**config.mk**
```make
export PLATFORM = ihp-sg13g2
export DESIGN_NAME = apb_slave_regfile
export DESIGN_NICKNAME = d
export VERILOG_FILES = /design/src/rtl/apb_pkg.sv /design/src/rtl/apb_wait_ctr.sv /design/src/rtl/apb_slave_regfile.sv
export SDC_FILE = /design/constraint.sdc
export NUM_CORES = 1
export LEC_CHECK = 0
export BUFFER_PORTS_ARGS = -buffer_cell sg13g2_buf_2
export CORE_UTILIZATION = 60
export DETAILED_ROUTE_END_ITERATION = 8
export PLACE_DENSITY = 0.78
export SYNTH_ARGS = -nofsm -noshare
export SYNTH_HDL_FRONTEND = slang
export SYNTH_SLANG_ARGS = --single-unit
export TNS_END_PERCENT = 5
```
**constraint.sdc**
```tcl
create_clock -name Pclk -period 2.8 [get_ports Pclk]
set_input_delay 0.42 -clock Pclk [delete_from_list [all_inputs] [get_ports Pclk]]
set_output_delay 0.42 -clock Pclk [all_outputs]
set_load 0.05 [all_outputs]
```
**src/rtl/apb_pkg.sv**
```systemverilog
// apb_pkg: shared APB FSM encoding, response codes and wait-counter width
package apb_pkg;
  typedef enum logic [1:0] {IDLE = 2'd0, SETUP = 2'd1, ACCESS = 2'd2} apb_state_e;
  localparam logic OKAY = 1'b0;
  localparam logic SLVERR = 1'b1;
  localparam int WAIT_W = 4;
endpackage

```
**src/rtl/apb_wait_ctr.sv**
```systemverilog
// apb_wait_ctr: loadable down-counter with zero flag that gates Pready
module apb_wait_ctr
  import apb_pkg::*;
(
  input  logic              clk,
  input  logic              rst,
  input  logic              load,
  input  logic              dec,
  input  logic [WAIT_W-1:0] val,
  output logic              zero
);
  logic [WAIT_W-1:0] cnt;
  assign zero = cnt == '0;
  always_ff @(posedge clk)
    if (rst) cnt <= '0;
    else if (load) cnt <= val;
    else if (dec && !zero) cnt <= cnt - 1'b1;
endmodule

```
**src/rtl/apb_slave_regfile.sv**
```systemverilog
// apb_slave_regfile: parametrised APB slave register file with wait states and range error
// Optional byte strobes via APB_PSTRB_EN.
module apb_slave_regfile
  import apb_pkg::*;
#(
  parameter int ADDR_W      = 3,
  parameter int DATA_W      = 16,
  parameter int DEPTH       = 8,
  parameter int WAIT_CYCLES = 0
) (
  input  logic              Pclk,
  input  logic              Prst,
  input  logic              Psel,
  input  logic              Penable,
  input  logic              Pwrite,
  input  logic [ADDR_W-1:0] Paddr,
  input  logic [DATA_W-1:0] Pwdata,
`ifdef APB_PSTRB_EN
  input  logic [DATA_W/8-1:0] Pstrb,
`endif
  output logic [DATA_W-1:0] Prdata,
  output logic              Pready,
  output logic              Pslverr
);
  apb_state_e state;
  logic [ADDR_W-1:0] addr_q;
  logic write_q, err_q, zero, in_range, done;
  logic [DATA_W/8-1:0] strb;
  logic [DATA_W-1:0] regs [DEPTH];
`ifdef APB_PSTRB_EN
  assign strb = Pstrb;
`else
  assign strb = '1;
`endif
  assign in_range = {1'b0, Paddr} < (ADDR_W+1)'(DEPTH);
  assign Pready = !Prst && state == ACCESS && zero;
  assign Pslverr = (Pready && err_q) ? SLVERR : OKAY;
  assign done = Psel && Penable && Pready;
  apb_wait_ctr u_ctr (
    .clk  (Pclk),
    .rst  (Prst),
    .load (state == SETUP),
    .dec  (state == ACCESS),
    .val  (WAIT_W'(WAIT_CYCLES)),
    .zero (zero)
  );
  always_ff @(posedge Pclk)
    if (Prst) begin
      state <= IDLE;
      addr_q <= '0;
      write_q <= 1'b0;
      err_q <= 1'b0;
      Prdata <= '0;
      for (int i = 0; i < DEPTH; i++) regs[i] <= '0;
    end else begin
      case (state)
        IDLE: if (Psel && !Penable) state <= SETUP;
        SETUP: begin
          state <= ACCESS;
          addr_q <= Paddr;
          write_q <= Pwrite;
          err_q <= !in_range;
          if (!Pwrite) Prdata <= in_range ? regs[Paddr] : '0;
        end
        ACCESS: begin
          if (!Psel) state <= IDLE;
          else if (zero) state <= !Penable ? SETUP : IDLE;
          // Pwdata is taken on the completing edge; address was latched at SETUP
          if (done && write_q && !err_q)
            for (int b = 0; b < DATA_W/8; b++)
              if (strb[b]) regs[addr_q][8*b +: 8] <= Pwdata[8*b +: 8];
        end
        default: state <= IDLE;
      endcase
    end
endmodule

```
==> reports/metrics.cfg, run 1 <==
[status]
status=complete, but fails checks
violations=max-fanout violations

[clock_network]
tritoncts=built
holdBufCountCts=0
cts-root-buf=buf_8
h-tree-depth=5
numCtsBuffers=49
cts_sinks=154
clockBufferDepth=3
cts.repair.resized=0
insertion_delay_ns=0.37
cts_setup_buffers=0
cts.clk_slew.worst_paths_ns=0.03

[detailed_routing]
metal2_length_mm=13.07
metal4_length_um=721
drc=0
drt-initial-drc-count=267
first_pass_iters=4
vias_per_cell=5.940
ant_nets=0
route.metal3.wl_mm=11.48
wirelength_mm=25.28
highest_layer=Metal4
wl_per_cell_um=28.63
vias=5245

[synthesis]
syn_avg_cell_area_um2=22.28
synth_common_cells=154 x dfrbpq_1, 130 x nor2b_1, 126 x mux2_1
muxShareOfSynthArea=0.2508
yosysMostFrequentCell=dfrbpq_1
ys_top_cells_by_area=dfrbpq_1 53%, mux2_1 16%, mux4_1 8.3%
ys_ff_latch=154
synth_xor_area_frac=0.001015
synth_top_area_share=0.5275
synth_cells=642
yosys.area_share.simple=0.1561
ys_types=33
synth_area_um2=14300
synth_compound_area_frac=0.005963
synth_comb_area_leader=multiplexers
ys_seq_area_frac=0.5275
yosys_warnings=1
synth_ff_type=dfrbpq_1
synth.largest_area_cell=dfrbpq_1

[place]
place_hpwl_mm=18.10
port_buffers=40
placed_cell_area_um2=15420
dp_worst_setup_slack_ns=0.9764
routabilityCongestion=0.4607
dp_cells=828

[final_layout]
post-route-util=0.7278
drive_gt1_frac=0.1155
diodes=0
finalNetCount=903
final_cells=883
final_area_um2=16960
syn2layout_area_growth_pct=18.56

[die]
initial_core_util=0.6139
die_w_um=189.4
die_y_um=189.4
tap_cells=0
dieArea_um2=35870
num_io_pins=42
num_rows=40
core_area_um2=23300

[global_route]
first_global_vias=5633
grt_max_degree=17
grt_first_pass_wirelength_mm=39.60
grt-ovfl-total=0
antenna_found_initial=0
grt_use_total=0.09678

[sta]
hold_viol=0
setup_viol=0
setup_ws_ns=1.203
max-slew-margin-rel=0.8175
rsz0062_at_grt=no
tightest_slew_ns=0.4577
slew_viol_final=0
fin_tns_setup_ns=0
max_freq_mhz=626.0
period_minus_slack_ns=1.597
finClkSkew_ns=0.007519
drv_fanout=1
fin_crit_sh=0.5705

[setup_path]
rr_startpoint=state[0]
worstReg2RegEnd=regs[3][11]
critPathMaxFanout=7
cp-start-kind=flip-flop
rrSetupSlack_ns=1.20
crit_end=regs[3][11]
arrival_ns=1.84
critPathCaptureType=flip-flop
critical_path_class=reg2reg
startpoint=state[0]
required_ns=3.05
worstRegToRegCells=5

[pwr]
pwr-share-seq=0.531
power_frac_clock=0.435
p_int_uw=4768
p_switching_uw=876.2
vdd_drop_max_mv=31.30
powerDensity_nw_per_um2=332.9
p_leak_uw=0.5095
swShare=0.1552
combPwrFrac=0.034

[flow_run]
max_cap_viol_count=0

[min_path]
hp-class=in2reg

-- per-stage QoR --
stage / hold WS [ns] / total power, µW
finish: 0.2238 / 5644
global route: 0.2139 / 5773
CTS: 0.2024 / 5646
detailed placement: 0.2926 / 3210
global placement: 0.2939 / 3208
floorplan: 0.2797 / 3169
-- area by class of cell --
| type | instances | area (µm²) |
|---|---|---|
| sequential | 154 | 7544 |
| clock buffer | 49 | 1504 |
| inverter | 2 | 10.89 |
| tie | 155 | 1125 |
| fill | 978 | 6341 |
| timing repair buffer | 103 | 820.1 |
| multi-input combinational | 414 | 5919 |
| clock inverter | 6 | 32.66 |
-- per-layer routing --
metal | vias up | track usage
Metal5 | - | 0
Metal4 | 0 | 0.0006210
Metal3 | 99 | 0.1589
Metal2 | 2444 | 0.2356
Metal1 | 2702 | -
-- critical path: stages, from the launching register on --
cell      delay (ns)
dfrbpq_1        0.22
nand2b_2        0.18
nor4_2          0.24
and2_1          0.32
buf_1           0.29
mux2_1          0.22
-- kinds of logic after synthesis --
logic type	after synthesis
buffers and inverters	72
and+or+nand+nor	241
muxes	163
other	2
AOI/OAI and AO/OA	9
xor gates and xnor gates	1
DFF	154
-- cells in the final DEF, fill, tap and decap left out, drive strengths merged, types with 4 or more instances in the layout --
cell / n
a21oi: 7
and2: 5
buf: 152
dfrbpq: 154
inv: 8
mux2: 132
mux4: 31
nand2: 11
nand2b: 5
nand3: 5
nor2: 36
nor2b: 131
nor3: 4
nor4: 36
tiehi: 154
-- power by group through the flow --
stage | logic, µW | registers (µW) | clock network (µW)
2_1_floorplan | 137 | 3030 | 0
3_3_place_gp | 186 | 3020 | 0
3_5_place_dp | 188 | 3020 | 0
4_1_cts | 188 | 3000 | 2460
5_1_grt | 210 | 3000 | 2570
6_report | 194 | 3000 | 2450
-- flip-flops by register name (all words and copies together), names as in the netlist --
signal     count
u_ctr.cnt      4
addr_q         3
Prdata        16
write_q        1
regs         128
state          2
-- worst min-delay path by stage --
| stage | slack, ns | cells after the start | endpoint | from |
|---|---|---|---|---|
| after floorplan | 0.28 | 1 | u_ctr.cnt[3] | u_ctr.cnt[3] |
| after global placement | 0.29 | 2 | Prdata[5] | Prdata[5] |
| after detailed placement | 0.29 | 2 | Prdata[5] | Prdata[5] |
| after CTS | 0.20 | 3 | state[0] | Psel |
| after global routing | 0.21 | 3 | state[0] | Psel |
| final | 0.22 | 3 | state[0] | Psel |
Note: power is estimated with default switching activity, not from simulation.
==> inputs of run 2 (changes only) <==
--- a/config.mk
+++ b/config.mk
@@ -5,6 +5,7 @@
 export SDC_FILE = /design/constraint.sdc
 export NUM_CORES = 1
 export LEC_CHECK = 0
+export ABC_AREA = 1
 export BUFFER_PORTS_ARGS = -buffer_cell sg13g2_buf_2
 export CORE_UTILIZATION = 60
 export DETAILED_ROUTE_END_ITERATION = 8
==> constraint.sdc (replaced) <==
create_clock -name Pclk -period 1.6 [get_ports Pclk]
set_input_delay 0.24 -clock Pclk [delete_from_list [all_inputs] [get_ports Pclk]]
set_output_delay 0.24 -clock Pclk [all_outputs]
set_load 0.05 [all_outputs]
==> run 2 against run 1 <==
- the flow still finishes with violations (max-fanout violations)
- sequential power grew 75%
- synthesized cell count grew 53%
- maximum frequency grew 10%
- count of clock-buffer cells in the layout is the same
- die area grew 3.1%
- non-clock buffer count grew 82
- first-iteration DRC count grew 110%
==> reports/metrics.cfg, run 2 <==
[status]
status=complete, but fails checks
violations=max-fanout violations

[final_layout]
diodes=0
final_common_cell=nand3_1
largest_reg_flops=128
top_regs=regs x128, Prdata x16, u_ctr.cnt x4
finalNetCount=1287
final_cell_mix=220 x nand3_1, 198 x nand2_1, 154 x dfrbpq_1, 154 x tiehi, 119 x buf_1
syn2layout_area_growth_pct=21.05
regMostFlops=regs
drive_gt1_frac=0.09629

[detailed_routing]
drc=0
drt-initial-drc-count=558
wl_per_cell_um=24.97
wirelength_mm=31.63
ant_nets=0
vias=7493
vias_per_cell=5.914
first_pass_iters=5

[pwr]
p_leak_uw=0.5015
powerDensity_nw_per_um2=555.6
vdd_drop_max_mv=10.93
power_uw=9985

[synthesis]
yosysMostFrequentCell=nand3_1
ys_seq_area_frac=0.5082
synth.largest_area_cell=dfrbpq_1
yosys_warnings=1
ys_ff_latch=154
synth_ff_type=dfrbpq_1
synth_cells=985
synth_top_area_share=0.5082
synth_area_um2=14850
ys_types=24
ys_top_cells_by_area=dfrbpq_1 51%, nand3_1 13%, nand2_1 9.7%
synth_common_cells=220 x nand3_1, 198 x nand2_1, 154 x dfrbpq_1
syn_avg_cell_area_um2=15.07

[sta]
period_minus_slack_ns=1.450
slew_viol_final=0
finClkSkew_ns=0.004983
fin_tns_setup_ns=0
rsz0062_at_grt=no
tightest_slew_ns=0.3972
max-slew-margin-rel=0.8416
setup_viol=0
max_freq_mhz=689.7
hold_viol=0
fin_crit_sh=0.9062
drv_fanout=1

[global_route]
grt_first_pass_wirelength_mm=49.71
grt-ovfl-total=0
grt_use_total=0.1171
antenna_found_initial=0
first_global_vias=7464
grt_max_degree=17

[place]
port_buffers=40
routabilityCongestion=0.5226
place_hpwl_mm=23.64

[die]
tap_cells=0
num_rows=41
core_area_um2=24330
die_y_um=192.3
num_io_pins=42
initial_core_util=0.6103
die_w_um=192.3
dieArea_um2=36980

[setup_path]
required_ns=1.85
rr_startpoint=u_ctr.cnt[0]
worstReg2RegEnd=regs[6][5]
timing.critical_path.cells=nor2_2 -> nand3_1 -> nor3_2 -> buf_8 -> nand3_1 -> buf_1 -> inv_4 -> buf_1 -> nand2_1 -> nand2_1
rrSetupSlack_ns=0.15
arrival_ns=1.70
cp-start-kind=flip-flop
critPathSlowestCell=dfrbpq_1
critical_path_class=reg2reg
cpPeakStageDelay_ns=0.19
critPathMaxFanout=8
critPathCaptureType=flip-flop
worstRegToRegCells=10

[clock_network]
numCtsBuffers=49
tritoncts=built
h-tree-depth=5
clockBufferDepth=3
insertion_delay_ns=0.37
cts_sinks=154
cts.clk_slew.worst_paths_ns=0.03
cts-root-buf=buf_8

[min_path]
worstHoldPathCells=2
holdCritStartpoint=Prst
hp-class=in2reg
whs_endpoint=state[1]

[flow_run]
max_cap_viol_count=0

-- run 2: cell types whose count changed in the layout (fill, tap and decap cells not counted), moves of 33 or more --
| cell | previous run | this run |
|---|---|---|
| nand2b_1 | 4 | 66 |
| nand3_1 | 5 | 220 |
| nand4_1 | 0 | 96 |
| nor2b_1 | 130 | 2 |
| mux2_1 | 126 | 0 |
| inv_1 | 8 | 49 |
| o21ai_1 | 1 | 35 |
| buf_1 | 63 | 119 |
| nor4_1 | 34 | 1 |
| nand2_1 | 11 | 198 |
-- run 2: how the worst max path moves through the flow --
stage / from / endpoint / cells past startpoint
after floorplan: Prst / regs[2][0] / 10
after global placement: Prst / regs[6][9] / 10
after detailed placement: Prst / regs[6][5] / 10
after CTS: u_ctr.cnt[0] / regs[6][5] / 10
after global routing: u_ctr.cnt[0] / regs[6][12] / 10
final: u_ctr.cnt[0] / regs[6][5] / 10
-- run 2: critical path, delay by kind of cell (launching register included) --
kind	cells	cell delay (ns)
buf+inv	4	0.46
flops	1	0.19
simple gates	6	0.67
-- run 2: through the flow --
| stage | area, µm² | std cells | worst slack [ns] | util | hold slack [ns] |
|---|---|---|---|---|---|
| after floorplan | 15960 | 1138 | 0.4350 | - | 0.2517 |
| after detailed placement | 16380 | 1208 | 0.01187 | 0.6733 | 0.2811 |
| final | 17970 | 1267 | 0.1500 | 0.7387 | 0.05529 |
| after CTS | 17960 | 1265 | 0.1511 | 0.7381 | 0.03361 |
| after global routing | 17970 | 1267 | 0.02831 | 0.7387 | 0.02843 |
| after global placement | 16380 | 1208 | 0.09176 | 0.6733 | 0.2701 |
-- run 2: cells by family after synthesis --
group | share of synthesized area
DFF | 0.5082
AOI/OAI and AO/OA | 0.04461
buffers and inverters | 0.09179
other | 0.0009778
and+or+nand+nor | 0.3544
-- run 2: power breakdown --
part / internal [µW] / switching (µW)
sequential: 5230 / 6.95
combinational: 111 / 327
clock: 2970 / 1330
-- run 2: layout make-up --
class                           count  area [µm²]
Sequential cell                   154        7544
Tie cell                          155        1125
Fill cell                        1127        6356
Clock buffer                       49        1504
Multi-Input combinational cell    672        5924
Inverter                           46       266.7
Timing Repair Buffer              185        1573
Clock inverter                      6       32.66
-- run 2: timing repair --
item / in CTS / in global routing
gates resized for setup: 0 / 0
pin swaps: 1 / 1
hold buffers: 1 / 0
cloned: 0 / 0
setup endpoints to repair: 2 / 2
hold endpoints to repair: 1 / 0
setup buffers: 1 / 2
-- run 2: routing by layer --
layer	vias to the layer above	wire, µm	track usage
Metal2	3383	15810	0.2852
Metal1	3874	-	-
Metal5	-	22	0
Metal3	232	14510	0.1917
Metal4	4	1284	0.0008438
